File: config.mk
export PLATFORM = asap7
export DESIGN_NAME = instr_queue
export DESIGN_NICKNAME = d
export VERILOG_FILES = /design/src/rtl/instr_queue.sv
export SDC_FILE = /design/constraint.sdc
export NUM_CORES = 1
export LEC_CHECK = 0
export ABC_AREA = 1
export BUFFER_PORTS_ARGS = -buffer_cell BUFx2_ASAP7_75t_R
export CAP_MARGIN = 20
export CELL_PAD_IN_SITES_DETAIL_PLACEMENT = 1
export CELL_PAD_IN_SITES_GLOBAL_PLACEMENT = 1
export CORE_MARGIN = 1.2
export CORE_UTILIZATION = 51
export CORNER = BC
export CTS_CLUSTER_SIZE = 14
export DETAILED_ROUTE_END_ITERATION = 6
export GPL_TIMING_DRIVEN = 0
export PLACE_DENSITY = 0.89
export SLEW_MARGIN = 40
export SYNTH_ARGS = -nofsm -noshare
export SYNTH_HDL_FRONTEND = slang
export SYNTH_SLANG_ARGS = --single-unit
File: constraint.sdc
# times in ps, capacitances in fF
create_clock -name clk_i -period 620 [get_ports clk_i]
set_clock_uncertainty 20 [all_clocks]
set_input_delay 155 -clock clk_i [delete_from_list [all_inputs] [get_ports clk_i]]
set_output_delay 155 -clock clk_i [all_outputs]
set_load 5 [all_outputs]
File: src/rtl/instr_queue.sv
// Fetch-to-decode instruction buffer: DEPTH-entry circular FIFO of {instruction, PC} pairs
// with valid/ready handshakes on both sides and a synchronous flush for redirects.
module instr_queue #(
    parameter int unsigned XLEN  = 64,
    parameter int unsigned ILEN  = 32,
    parameter int unsigned DEPTH = 4
) (
    input  logic                       clk_i,
    input  logic                       arst_ni,
    input  logic                       flush_i,

    input  logic [ILEN-1:0]            in_instr_i,
    input  logic [XLEN-1:0]            in_pc_i,
    input  logic                       in_valid_i,
    output logic                       in_ready_o,

    output logic [ILEN-1:0]            out_instr_o,
    output logic [XLEN-1:0]            out_pc_o,
    output logic                       out_valid_o,
    input  logic                       out_ready_i,

    output logic [$clog2(DEPTH+1)-1:0] count_o
);

    localparam int unsigned PtrW = $clog2(DEPTH);
    localparam int unsigned CntW = $clog2(DEPTH + 1);
    localparam int unsigned EntW = ILEN + XLEN;

    localparam logic [PtrW-1:0] LastPtr = PtrW'(DEPTH - 1);
    localparam logic [CntW-1:0] FullCnt = CntW'(DEPTH);

    logic [EntW-1:0] mem_q [DEPTH];

    logic [PtrW-1:0] wr_ptr_q, wr_ptr_d;
    logic [PtrW-1:0] rd_ptr_q, rd_ptr_d;
    logic [CntW-1:0] count_q, count_d;

    logic            push;
    logic            pop;
    logic [EntW-1:0] head;

    // Explicit wrap so non-power-of-two depths never index past the last entry.
    function automatic logic [PtrW-1:0] ptr_inc(input logic [PtrW-1:0] ptr);
        return (ptr == LastPtr) ? '0 : ptr + PtrW'(1);
    endfunction

    // Flags depend only on the count register, so in_ready_o has no path from out_ready_i.
    assign in_ready_o  = (count_q != FullCnt);
    assign out_valid_o = (count_q != '0);

    assign push = in_valid_i & in_ready_o;
    assign pop  = out_valid_o & out_ready_i;

    always_comb begin
        wr_ptr_d = wr_ptr_q;
        rd_ptr_d = rd_ptr_q;
        count_d  = count_q;
        if (flush_i) begin
            wr_ptr_d = '0;
            rd_ptr_d = '0;
            count_d  = '0;
        end else begin
            if (push) begin
                wr_ptr_d = ptr_inc(wr_ptr_q);
            end
            if (pop) begin
                rd_ptr_d = ptr_inc(rd_ptr_q);
            end
            case ({push, pop})
                2'b10:   count_d = count_q + CntW'(1);
                2'b01:   count_d = count_q - CntW'(1);
                default: count_d = count_q;
            endcase
        end
    end

    always_ff @(posedge clk_i or negedge arst_ni) begin
        if (!arst_ni) begin
            wr_ptr_q <= '0;
            rd_ptr_q <= '0;
            count_q  <= '0;
        end else begin
            wr_ptr_q <= wr_ptr_d;
            rd_ptr_q <= rd_ptr_d;
            count_q  <= count_d;
        end
    end

    // Storage is deliberately left unreset; the count gates everything that leaves the queue.
    always_ff @(posedge clk_i) begin
        if (push && !flush_i) begin
            mem_q[wr_ptr_q] <= {in_instr_i, in_pc_i};
        end
    end

    assign head = mem_q[rd_ptr_q];

    always_comb begin
        out_instr_o = '0;
        out_pc_o    = '0;
        if (out_valid_o) begin
            {out_instr_o, out_pc_o} = head;
        end
    end

    assign count_o = count_q;

endmodule

==> results list, run 1 <==
- Leftover overflow at the end of global routing: 0
* Drc violations: 0
- The number of global-route vias before repair came to 20800.
* Sort of element at the start of the critical path: flip-flop
* Detailed-route via count: 21700
- Nets: 2713
- Sequential share of the synthesized area: 39.4%
* Cells traversed along the worst timing path: NAND2x1, NOR2x1, BUFx2, BUFx2, AOI21x1, BUFx2
- Buffers placed on the I/O ports in this run total 201.
* Number of cells on the worst hold path: 3
- Data on the critical path is required at its endpoint by 445 ps.
* Die height: 26.3 um
- Number of clock buffers inserted by TritonCTS: 31
- VDD sags by at most 0.00280 V.
- The number of placed instances, taps included, is 2753.
- Counting flops and latches in the post-synthesis netlist gives 391.
* Utilization after layout: 57.3%
- Hold WC Path Type: reg -> reg
- Multi-input gate area in the final layout: 139 um^2
- Setup TNS after final layout: 0 ps
* Layout Cells excl Fill: 2788
- In this run the deepest clock path goes through 3 buffers.
* Routed len/inst: 2.65 um
* Clock-pin slew reported for the worst setup and hold paths after clock tree synthesis: 11 ps
- The number of antenna diodes in the final layout is 0.
- The kind of cell with the highest combined delay along the critical path is buffers and inverters.
* Number of pins exceeding their max-slew limit in the final report: 0
- Routability-driven placement congestion ratio: 0.574
- Instance area after placement: 311 um^2
* CP Buf/Inv Count: 3
- In the global route stage, overall resource usage came out at 12.6%.
* Pre-Repair DR Iteration Count: 4
- Setup slack on the worst reg-to-reg path comes out at 349 ps.
- The number of setup buffers added after CTS is 0.
* Fraction of final layout cells with drive strength greater than 1: 17.3%
* Most frequent CP cell: BUFx2_ASAP7_75t_R
* First-iteration detailed-routing DRC count: 224
- WS Path Type: reg -> out
* Mean area per synthesized cell: 0.123 um^2
- Result of the run: completed
- Once layout is done, the placed cells without fillers occupy 321 um^2.
- RSZ-0062 raised after global routing: no
- Counting I/O delays and the setup requirement, the final critical path takes 506 ps.
- Resized cells post-CTS: 0
- Derived from the worst setup path, the maximum achievable clock frequency is 1980 MHz.
- Global-route wire length before repair: 11300 um
- The slowest stage of the critical path belongs to the cell DFFASRHQNx1_ASAP7_75t_R.
* Synthesis Warnings: 1
* Root Driver: BUFx8_ASAP7_75t_R
* Reg-to-reg critical path startpoint: count_o[0]
- Origin of the worst min-delay path: mem_q[1][70]
* Width of the die: 26.3 um
- Max stage delay on crit path: 56 ps
- Endpoint of the most critical register-to-register path: mem_q[0][44]
- Number of vias per cell: 7.78
* Number of top-level pins: 202
- In this run the core area contains 87 standard-cell rows.
* Setup crit end kind: output pin
- Relative to the synthesized area, the layout overhead comes to 10.2%.
* Worst skew pair latency: 76 ps
- After layout, the design draws a total of 0.00372 W.
- Core outline area: 559 um^2
* Count of different cell masters after synthesis: 21
- At the pin with the least slew margin, the transition time is 70.8 ps.
* Leading cell type in the layout, fill and taps excluded: OAI21x1_ASAP7_75t_R
* Pin count of the biggest net entering global routing: 16
- TritonCTS built the clock tree.
* CTS Hold Buffers Added: 0
* Largest fanout on the critical path: 10
- Number of cells traversed by the worst register-to-register path: 9
* Max_cap viols: 0
* Setup violators final: 0
* Hold worst-path end: mem_q[1][70]
- Post-synthesis instance area: 291 um^2
- After layout, the worst path uses 81.7% of the clock period.
- For this design the ratio of total power to cell area is 11600 nW/um^2.
* Most used cells in the layout excluding fill and tap cells: OAI21x1_ASAP7_75t_R (773), INVx1_ASAP7_75t_R (491), AO21x1_ASAP7_75t_R (385), DFFHQNx1_ASAP7_75t_R (384), BUFx2_ASAP7_75t_R (383)
* Number of instances in the synthesized netlist: 2372
- Number of filler cells placed in the layout: 4099
* Area of the die: 690 um^2
- The initial utilization of the core area, before any placement, comes to 52.0%.
- Summing all flip-flop and latch instances after layout gives 115 um^2.
- Total wirelength of the detailed-routed design: 7390 um
- The worst pin sits at a relative slew slack of 77.9%.
- The number of hold violations in the final report is 0.
* DP Wirelength: 5410 um
- Once detail routing completed, the nets flagged for antenna violations numbered 0.
- LEAKAGE: 175 nW
* Clock sink count: 391
- At the worst endpoint, the arrival time is 331 ps.
* Deepest level of the CTS H-tree: 1
-- cell usage after synthesis --
| cell type | count | area (um^2) |
|---|---|---|
| NOR3x1_ASAP7_75t_R | 1 | 0.160 |
| OR4x1_ASAP7_75t_R | 2 | 0.204 |
| NOR2x1_ASAP7_75t_R | 4 | 0.350 |
| AO21x1_ASAP7_75t_R | 385 | 33.7 |
| NAND2x1_ASAP7_75t_R | 7 | 0.612 |
| OAI21x1_ASAP7_75t_R | 773 | 90.2 |
| BUFx6f_ASAP7_75t_R | 15 | 2.19 |
| OA21x2_ASAP7_75t_R | 4 | 0.408 |
| AOI21x1_ASAP7_75t_R | 99 | 11.5 |
| NAND2x2_ASAP7_75t_R | 6 | 0.875 |
| DFFASRHQNx1_ASAP7_75t_R | 7 | 2.65 |
| INVx1_ASAP7_75t_R | 491 | 21.5 |
| BUFx4f_ASAP7_75t_R | 4 | 0.467 |
| BUFx2_ASAP7_75t_R | 178 | 13.0 |
| AND2x2_ASAP7_75t_R | 3 | 0.262 |
| XNOR2x2_ASAP7_75t_R | 1 | 0.160 |
| INVx2_ASAP7_75t_R | 3 | 0.175 |
| AND3x1_ASAP7_75t_R | 2 | 0.175 |
| TIEHIx1_ASAP7_75t_R | 1 | 0.0437 |
| BUFx3_ASAP7_75t_R | 2 | 0.175 |
| DFFHQNx1_ASAP7_75t_R | 384 | 112 |
-- worst min-delay path, cell delays in order, from the launching register on --
cell and delay (ps):
DFFHQNx1_ASAP7_75t_R 36, INVx1_ASAP7_75t_R 7, OAI21x1_ASAP7_75t_R 5, OAI21x1_ASAP7_75t_R 5
-- report_power, final --
part | leakage (nW) | total, W | internal [W] | switching (W)
combinational | 103 | 0.00136 | 0.000497 | 0.000865
clock | 9.76 | 0.000795 | 0.000446 | 0.000348
sequential | 61.9 | 0.00157 | 0.00141 | 0.000150
total | 175 | 0.00372 | 0.00236 | 0.00136
-- worst max-delay path by stage --
stage | cells past startpoint | slack, ps | endpoint | start
after floorplan | 5 | 251 | out_instr_o[0] | count_o[0]
after global placement | 6 | 194 | out_instr_o[3] | count_o[0]
after detailed placement | 6 | 193 | out_pc_o[40] | count_o[0]
after CTS | 6 | 110 | out_pc_o[40] | count_o[0]
after global routing | 6 | 100 | out_pc_o[40] | count_o[0]
final | 6 | 114 | out_pc_o[40] | count_o[0]
-- area by class of cell --
cell class / instances / area share, %
buffer: 199 / 4.93
clock buffer: 35 / 3.06
inverter: 494 / 6.76
multi-input combinational: 1287 / 43.2
sequential: 391 / 35.8
tap: 174 / 1.58
tie: 7 / 0.0955
timing repair buffer: 201 / 4.57
-- kinds of logic after synthesis --
logic type / after synthesis / synth area share [%]
AND/OR/NAND/NOR: 25 / 0.908
other: 1 / 0.0150
buffers and inverters: 693 / 12.9
XOR/XNOR: 1 / 0.0552
AO/OA/AOI/OAI: 1261 / 46.7
flip-flops: 391 / 39.4
-- flip-flops by register name (all words and copies together), names as in the netlist --
register	count
count_o	3
mem_q	384
rd_ptr_q	2
wr_ptr_q	2
-- per-stage QoR --
stage | setup slack (ps) | hold WS (ps)
floorplan | 251 | 21.1
global placement | 194 | 21.6
detailed placement | 193 | 22.3
CTS | 110 | 22.6
global route | 100 | 23.8
finish | 114 | 22.5
-- routing by layer --
metal / GRT usage (%) / wire (um) / up-vias / part of all wire, %
M7: 0 / 0 / - / 0
M5: 2.28 / 215 / 2 / 2.9
M1: - / - / 8163 / -
M2: 29.0 / 2690 / 12200 / 36
M4: 2.52 / 715 / 204 / 9.7
M3: 27.1 / 3770 / 1171 / 51
M6: 0 / 2 / 0 / 0.027
No activity file was read; power rests on OpenSTA's default activity.
==> inputs of run 2 (changes only) <==
Settings changed: ABC_AREA 1 to 0, CORE_UTILIZATION 51 to 47, PLACE_DENSITY 0.89 to 0.83.
Clock period 620 ps to 510 ps, I/O delays scaled along.
==> run 2 against run 1 <==
Combinational power decreased by 7%. Power increased by 17%. Utilization is 4.3 points lower. Synthesized area down 8.7%. Final area fell by 7.9%. Cell count shrank 11%. Setup slack got worse by 73 ps. Sequential cell count unchanged. Sequential power rose by 36%. Clock-buffer cell count is 1 lower. Critical endpoint is now out_pc_o[51]. Largest cell class unchanged.
==> results list, run 2 <==
- Result of the run: completed (unchanged).
* Cell Rows: 87 (unchanged)
- Sort of element at the start of the critical path: flip-flop (unchanged)
- Synth top area cells: DFFHQNx1_ASAP7_75t_R (42%), AO21x1_ASAP7_75t_R (9.6%), OA211x2_ASAP7_75t_R (8.6%), AOI21x1_ASAP7_75t_R (8.5%), OA21x2_ASAP7_75t_R (7.5%) (was DFFHQNx1_ASAP7_75t_R (39%), OAI21x1_ASAP7_75t_R (31%), AO21x1_ASAP7_75t_R (12%), INVx1_ASAP7_75t_R (7.4%), BUFx2_ASAP7_75t_R (4.5%)).
- Pin count of the biggest net entering global routing: 16 (unchanged)
- The M4 track utilization from global routing was 2.60% (was 2.52%).
- The combinational power share came to 28.9% (was 36.6%).
- Number of instances in the synthesized netlist: 2067 (was 2372)
- Routed len/inst: 2.88 um (was 2.65 um)
- Number of clock buffers inserted by TritonCTS: 31 (unchanged)
* Area of the die: 685 um^2 (was 690 um^2)
- DP Wirelength: 5010 um (was 5410 um)
- Clock-pin slew reported for the worst setup and hold paths after clock tree synthesis: 12 ps (was 11 ps)
* WS Path Type: reg -> out (unchanged)
- Crit path time final: 469 ps
- RSZ-0062 raised after global routing: no (unchanged).
- Number of top-level pins: 202 (unchanged)
- Number of flip-flops in the largest register: 384 (unchanged)
- Max_cap viols: 0 (unchanged)
- The largest voltage drop on the vdd net came to 0.00355 V (was 0.00280 V).
- The fraction of power consumed by sequential logic came to 49.0% (was 42.0%).
* Nets: 2408 (was 2713)
* Clock sink count: 391 (unchanged)
* Largest fanout on the critical path: 10 (unchanged)
* Most congested layer reported by global routing: M2 (unchanged)
- The DRC violations left was 0 (unchanged).
- Core outline area: 557 um^2 (was 559 um^2)
* Via count of the first global-routing pass: 19100 (was 20800)
- Post-synthesis instance area: 265 um^2 (was 291 um^2)
* Setup TNS after final layout: 0 ps (unchanged)
- The overall die width came to 26.2 um (was 26.3 um).
- The transition time of the tightest slew-check pin is 90.5 ps (was 70.8 ps).
* First-iteration detailed-routing DRC count: 339 (was 224)
- The final setup violation count is 0 (unchanged).
- Global-route wire length before repair: 10600 um (was 11300 um)
* Slew margin rel.: 71.7% (was 77.9%)
* Effective utilization at floorplan: 47.7% (was 52.0%)
- The clock network fraction of total power was 22.1% (was 21.3%).
* Data arrival at the endpoint of the critical path: 322 ps (was 331 ps)
- The final antenna-violating net count was 0 (unchanged).
- The fraction of final layout cells with drive strength greater than 1 came to 36.0% (was 17.3%).
- The count of hold-fix buffers inserted at cts was 0 (unchanged).
- The number of hold violations in the final report is 0 (unchanged).
- The power density relative to cell area was 14800 nW/um^2 (was 11600 nW/um^2).
- Largest Register: mem_q (unchanged)
- Async SR Flop Fraction: 1.79% (unchanged)
- Hold WC Path Type: reg -> reg (unchanged)
* TritonCTS clock tree: done (unchanged)
- The prevailing post-synth register cell is DFFHQNx1_ASAP7_75t_R (unchanged).
* Most used cells in the layout excluding fill and tap cells: DFFHQNx1_ASAP7_75t_R (384), BUFx2_ASAP7_75t_R (357), AO21x1_ASAP7_75t_R (290), INVx1_ASAP7_75t_R (198) (was OAI21x1_ASAP7_75t_R (773), INVx1_ASAP7_75t_R (491), AO21x1_ASAP7_75t_R (385), DFFHQNx1_ASAP7_75t_R (384), BUFx2_ASAP7_75t_R (383))
* Detailed-route via count: 20000 (was 21700)
- Die height: 26.2 um (was 26.3 um)
- # diodes: 0 (unchanged)
- Number of pins exceeding their max-slew limit in the final report: 0 (unchanged)
- Routability-driven placement congestion ratio: 0.566 (was 0.574)
- Count of different cell masters after synthesis: 26 (was 21)
- The global route total overflow was 0 (unchanged).
- Cell taking the most area after synthesis: DFFHQNx1_ASAP7_75t_R (unchanged)
- Switching component of the power: 0.00129 W (was 0.00136 W)
* Deepest clock path buffer count: 3 (unchanged)
- Deepest level of the CTS H-tree: 1 (unchanged)
- The M3 track utilization from global routing came to 25.8% (was 27.1%).
* Total global routing track utilization: 12.3% (was 12.6%)
- The post-CTS repair timing setup buffer count came to 0 (unchanged).
* Root Driver: BUFx8_ASAP7_75t_R (unchanged)
- The sort of element at the end of the critical path was an output pin (unchanged).
- The clock latency on the worst-skew pair is 77 ps (was 76 ps).
- The total of warnings raised by yosys came to 1 (unchanged).
* Area of all placed cells without fillers: 295 um^2 (was 321 um^2)
- Critical path data required time: 363 ps (was 445 ps)
* FMAX: 2130 MHz
- Net switching fraction of the power: 29.5% (was 36.6%)
- The area overhead of the layout relative to synthesis was 11.2% (was 10.2%).
- Leading cell type in the layout, fill and taps excluded: DFFHQNx1_ASAP7_75t_R (was OAI21x1_ASAP7_75t_R)
- M2 layer usage reported by global route: 28.6% (was 29.0%)
- The routed via count divided by cell count was 8.06 (was 7.78).
- Sequential share of the synthesized area: 43.2% (was 39.4%)
* Resized cells post-CTS: 0 (unchanged)
* Total wirelength of the detailed-routed design: 7150 um (was 7390 um)
- The number of iterations in the first detailed-routing pass came to 4 (unchanged).
- Total chip power: 0.00437 W (was 0.00372 W)
- Dividing the final minimum period by the clock period gives 92.0%.
* Count of buffers from port buffering: 201 (unchanged)
- Cell types with the highest counts after synthesis: DFFHQNx1_ASAP7_75t_R (384), AO21x1_ASAP7_75t_R (290), INVx1_ASAP7_75t_R (198) (was OAI21x1_ASAP7_75t_R (773), INVx1_ASAP7_75t_R (491), AO21x1_ASAP7_75t_R (385), DFFHQNx1_ASAP7_75t_R (384), BUFx2_ASAP7_75t_R (178)).
* Number of filler cells placed in the layout: 3813 (was 4099)
* Instance area after placement: 285 um^2 (was 311 um^2)
- LEAKAGE: 176 nW (was 175 nW)
* Share of the synthesized area in the top cell type: 42.2% (was 38.5%)
- The internal power was 0.00308 W (was 0.00236 W).
- Flops & latches, synth: 391 (unchanged)
- Cell with the most instances after synthesis: DFFHQNx1_ASAP7_75t_R (was OAI21x1_ASAP7_75t_R)
- The post-synthesis area per instance came to 0.128 um^2 (was 0.123 um^2).
## run 2: cell count changes after synthesis, sizes merged, moves of 98 or more
cell / before / now
OR3: 0 / 98
NAND2: 13 / 196
INV: 494 / 199
OA211: 0 / 195
OAI21: 773 / 1
OA21: 4 / 195
## run 2: metal layers
| metal | share of wire, % | up-vias | wire (um) |
|---|---|---|---|
| M7 | 0 | - | 0 |
| M6 | 0 | 0 | 0 |
| M5 | 2.9 | 0 | 204 |
| M4 | 11 | 178 | 759 |
| M3 | 49 | 1183 | 3480 |
| M2 | 38 | 11200 | 2710 |
| M1 | - | 7458 | - |
## run 2: final timing paths
kind | end | cells past startpoint | slack (ps) | from
min in group asynchronous | wr_ptr_q[1] | 1 | 27 | arst_ni
hold reg to reg | mem_q[1][41] | 2 | 26 | mem_q[1][41]
hold / removal | mem_q[1][41] | 2 | 26 | mem_q[1][41]
setup reg to reg | mem_q[2][85] | 7 | 252 | wr_ptr_q[0]
setup / recovery | out_pc_o[51] | 6 | 41 | rd_ptr_q[1]
max in group asynchronous | count_o[0] | 1 | 426 | arst_ni
## run 2: worst max-delay path: stages, from the launching register on
cell	delay (ps)
DFFASRHQNx1_ASAP7_75t_R	68
INVx1_ASAP7_75t_R	34
BUFx2_ASAP7_75t_R	35
BUFx2_ASAP7_75t_R	30
OA211x2_ASAP7_75t_R	33
OA21x2_ASAP7_75t_R	19
BUFx2_ASAP7_75t_R	20
## run 2: layout make-up
cell class | count | area (um^2) | share of cell area (%)
tap | 174 | 5.07 | 1.72
timing repair buffer | 201 | 14.7 | 4.96
tie | 7 | 0.306 | 0.104
sequential | 391 | 115 | 38.8
multi-input combinational | 1286 | 127 | 43.2
inverter | 199 | 8.72 | 2.95
buffer | 190 | 14.7 | 4.96
clock buffer | 34 | 9.72 | 3.29
## run 2: cells by family (layout without fill, tap and decap cells)
group	count (synthesis)	count (layout)	share of synthesized area, %
AOI/OAI and AO/OA	875	875	34.2
and+or+nand+nor	407	407	13.6
DFF	391	391	43.2
buffers and inverters	389	624	8.80
xor gates and xnor gates	4	4	0.242
other	1	7	0.0165
## run 2: power by group through the flow
stage	registers [W]	clock network [W]	logic (W)
2_1_floorplan	0.00215	0	0.00107
3_3_place_gp	0.00217	0	0.00124
3_5_place_dp	0.00218	0	0.00126
4_1_cts	0.00215	0.000967	0.00126
5_1_grt	0.00216	0.00100	0.00132
6_report	0.00214	0.000965	0.00126
## run 2: through the flow
step                      std cells  worst slack (ps)  hold WS (ps)  util, %
after floorplan                2073               191          24.9        -
after global placement         2448               122          25.5     51.3
after detailed placement       2448               123          25.7     51.3
after CTS                      2482              39.9          23.7     53.0
after global routing           2482              30.2          23.5     53.0
final                          2482              40.8          26.0     53.0
==> inputs of run 3 (changes only) <==
Settings changed: CORE_UTILIZATION 47 to 43, HOLD_SLACK_MARGIN from default to 12.0, MAX_ROUTING_LAYER from default to M5, PLACE_DENSITY 0.83 to 0.8.
Clock period 510 ps to 413 ps, I/O delays scaled along.
==> run 3 against run 2 <==
Global-route usage up 2.5 points. Non-clock buffer count increased by 4. Register-to-register slack got worse by 110 ps. Clock power is 25% higher. Final area grew 0.38%. Hold slack got worse by 6.1 ps. Routed wire length grew 0.48%. Utilization fell by 4.4 points. Sequential power rose by 23%. Critical path depth grew 1.
==> results list, run 3 (synthesized netlist as in run 2, its figures left out) <==
* Result of the run: completed (unchanged)
- The number of cell rows was 91 (was 87).
- The largest voltage drop on the vdd net is 0.00443 V (was 0.00355 V).
* Cells traversed along the worst timing path: INVx1, BUFx3, BUFx3, NAND2x1, OA211x2, OA21x2, BUFx2 (was INVx1, BUFx2, BUFx2, OA211x2, OA21x2, BUFx2)
* Clock sink count: 391 (unchanged)
* Number of top-level pins: 202 (unchanged)
- M4 Wirelength: 672 um (was 759 um)
- Width of the die: 27.2 um (was 26.2 um)
- DP Wirelength: 5080 um (was 5010 um)
- The slack of the critical path was 8.19 ps (was 40.8 ps).
- The full die area came to 742 um^2 (was 685 um^2).
- The clock latency on the worst-skew pair was 78 ps (was 77 ps).
- The number of buffers created by CTS came to 31 (unchanged).
* # diodes: 0 (unchanged)
- The family with the most delay on the worst path was buffers and inverters (unchanged).
* Core outline area: 609 um^2 (was 557 um^2)
- Relative area change from synthesis to final layout: 11.6% (was 11.2%)
- The required time at the endpoint of the critical path is 290 ps (was 363 ps).
- The total power came to 0.00542 W (was 0.00437 W).
- The buffer levels on the longest clock path came to 3 (unchanged).
- The buffer and inverter count on the worst path is 4 (unchanged).
- The clock tree from TritonCTS is done (unchanged).
- Die height: 27.2 um (was 26.2 um)
- Total wirelength of the detailed-routed design: 7180 um (was 7150 um)
* Sort of element at the start of the critical path: flip-flop (unchanged)
* Data arrival at the endpoint of the critical path: 282 ps (was 322 ps)
* Nets: 2412 (was 2408)
* Cell type of the slowest stage on the worst timing path: DFFASRHQNx1_ASAP7_75t_R (unchanged)
* Slew margin rel.: 80.8% (was 71.7%)
- Setup violators final: 0 (unchanged)
* Routability-driven placement congestion ratio: 0.618 (was 0.566)
- Count of buffers from port buffering: 201 (unchanged)
* Via count of the first global-routing pass: 18900 (was 19100)
- The global route total overflow is 0 (unchanged).
- The cell count of the worst hold path is 2 (unchanged).
- The hold slack came to 19.9 ps (was 26.0 ps).
* Max_cap viols: 0 (unchanged)
- Most used cells in the layout excluding fill and tap cells: DFFHQNx1_ASAP7_75t_R (384), BUFx2_ASAP7_75t_R (351), AO21x1_ASAP7_75t_R (290), INVx1_ASAP7_75t_R (197) (was DFFHQNx1_ASAP7_75t_R (384), BUFx2_ASAP7_75t_R (357), AO21x1_ASAP7_75t_R (290), INVx1_ASAP7_75t_R (198))
- The reported leakage power was 176 nW (about the same).
* WS Path Type: reg -> out (unchanged)
- The worst-case register-to-register setup slack was 144 ps (was 252 ps).
- Detailed-route via count: 19800 (was 20000)
- Pin count of the biggest net entering global routing: 17 (was 16)
* RSZ-0062 raised after global routing: yes (was no)
* Largest Register: mem_q (unchanged)
* Max stage delay on crit path: 49 ps (was 68 ps)
* Pre-Repair DR Iteration Count: 4 (unchanged)
* Hold worst-path end: mem_q[3][89] (was mem_q[1][41])
* Most frequent CP cell: BUFx3_ASAP7_75t_R (was BUFx2_ASAP7_75t_R)
* Deepest level of the CTS H-tree: 1 (unchanged)
* Final cycle utilization of the critical path: 98.0%
* Routed length on M2: 2810 um (was 2710 um)
- The global-route wire length before repair came to 10600 um (about the same).
- The number of DRC violations after detailed-routing iteration 0 came to 423 (was 339).
- Routed length on M3: 3470 um (was 3480 um)
* FMAX: 2470 MHz
- Number of cells traversed by the worst register-to-register path: 6 (was 7)
- The maximum fanout along the worst path was 10 (unchanged).
* Fraction of final layout cells with drive strength greater than 1: 36.2% (was 36.0%)
* Worst slack, placed: 49.1 ps (was 123 ps)
- The final count of pins violating max slew is 0 (unchanged).
- The final antenna-violating net count is 0 (unchanged).
- Origin of the worst min-delay path: in_instr_i[25] (was mem_q[1][41])
- The average wire length per cell after detail routing was 2.88 um (about the same).
- Endpoint of the most critical register-to-register path: mem_q[2][65] (was mem_q[2][85])
- Worst-margin pin slew: 61.4 ps (was 90.5 ps)
- Leading cell type in the layout, fill and taps excluded: DFFHQNx1_ASAP7_75t_R (unchanged)
* Crit path time final: 405 ps
* Number of vias per cell: 7.94 (was 8.06)
- Reg-to-reg critical path startpoint: count_o[1] (was wr_ptr_q[0])
- Number of endpoints with negative hold slack in the final report: 0 (unchanged)
- Root Driver: BUFx8_ASAP7_75t_R (unchanged)
- Hold WC Path Type: in -> reg (was reg -> reg)
- The clock-pin transition on the worst setup and hold timing paths came to 11 ps (was 12 ps).
- The DRC violations left came to 0 (unchanged).
- Number of flip-flops in the largest register: 384 (unchanged)
* Effective utilization at floorplan: 43.6% (was 47.7%)
* Setup crit end kind: output pin (unchanged)
- The global-route usage over all layers came to 14.8% (was 12.3%).
* Power density relative to cell area: 18300 nW/um^2 (was 14800 nW/um^2)
[run 3: cell types whose count changed in the layout (fill, tap and decap cells not counted)]
cell,change
BUFx2_ASAP7_75t_R,-6
INVx2_ASAP7_75t_R,+1
NAND3x2_ASAP7_75t_R,+1
INVx8_ASAP7_75t_R,+1
BUFx6f_ASAP7_75t_R,+1
BUFx3_ASAP7_75t_R,+10
INVx1_ASAP7_75t_R,-1
NAND3x1_ASAP7_75t_R,-1
[run 3: worst reg2reg max path, stage delays in order (launching register included)]
cell,delay (ps)
DFFASRHQNx1_ASAP7_75t_R,60
NAND2x2_ASAP7_75t_R,14
OAI21x1_ASAP7_75t_R,33
NOR2x1_ASAP7_75t_R,41
BUFx2_ASAP7_75t_R,36
BUFx3_ASAP7_75t_R,33
OA21x2_ASAP7_75t_R,22
[run 3: routing by layer]
metal	part of all wire, %	track usage (%)	vias to the layer above
M7	0	-	-
M6	0	-	0
M5	3.1	2.34	0
M4	9.4	2.45	163
M3	48	23.6	1096
M2	39	26.7	11100
M1	-	-	7467
[run 3: what timing repair did]
item | 4_1_cts | 5_1_grt
pin swaps | 1 | 0
setup buffers | 2 | 0
hold buffers | 2 | 1
setup endpoints to repair | 97 | 34
gates resized for setup | 9 | 2
hold endpoints to repair | 7 | 4
gates cloned | 0 | 0
[run 3: how the worst max path moves through the flow]
stage | start | endpoint | slack (ps) | cells after the start
2_1_floorplan | count_o[1] | out_instr_o[10] | 118 | 4
4_1_cts | rd_ptr_q[0] | out_pc_o[35] | 5 | 7
3_5_place_dp | rd_ptr_q[1] | out_instr_o[4] | 49 | 6
3_3_place_gp | rd_ptr_q[1] | out_instr_o[4] | 49 | 6
5_1_grt | rd_ptr_q[0] | out_pc_o[46] | -2 | 7
6_report | rd_ptr_q[0] | out_pc_o[5] | 8 | 7
[run 3: where the power goes]
part	internal [W]	switching [W]
logic	0.000829	0.000735
clock network	0.000677	0.000532
registers	0.00231	0.000336
[run 3: stage by stage]
stage,area (um^2),util [%],instances,TNS [ps]
CTS,296,48.6,2495,0
global route,296,48.7,2496,-13.1
finish,296,48.7,2496,0
detailed placement,286,46.9,2456,0
global placement,286,46.9,2456,0
floorplan,266,-,2073,0
[run 3: area by class of cell]
type                       instances  area (um^2)
buffer                           189         14.7
clock buffer                      35         9.80
clock inverter                     1        0.146
fill                            3991          313
inverter                         199         8.73
multi-input combinational       1286          128
sequential                       391          115
tap                              182         5.31
tie                                7        0.306
timing repair buffer             206         15.1
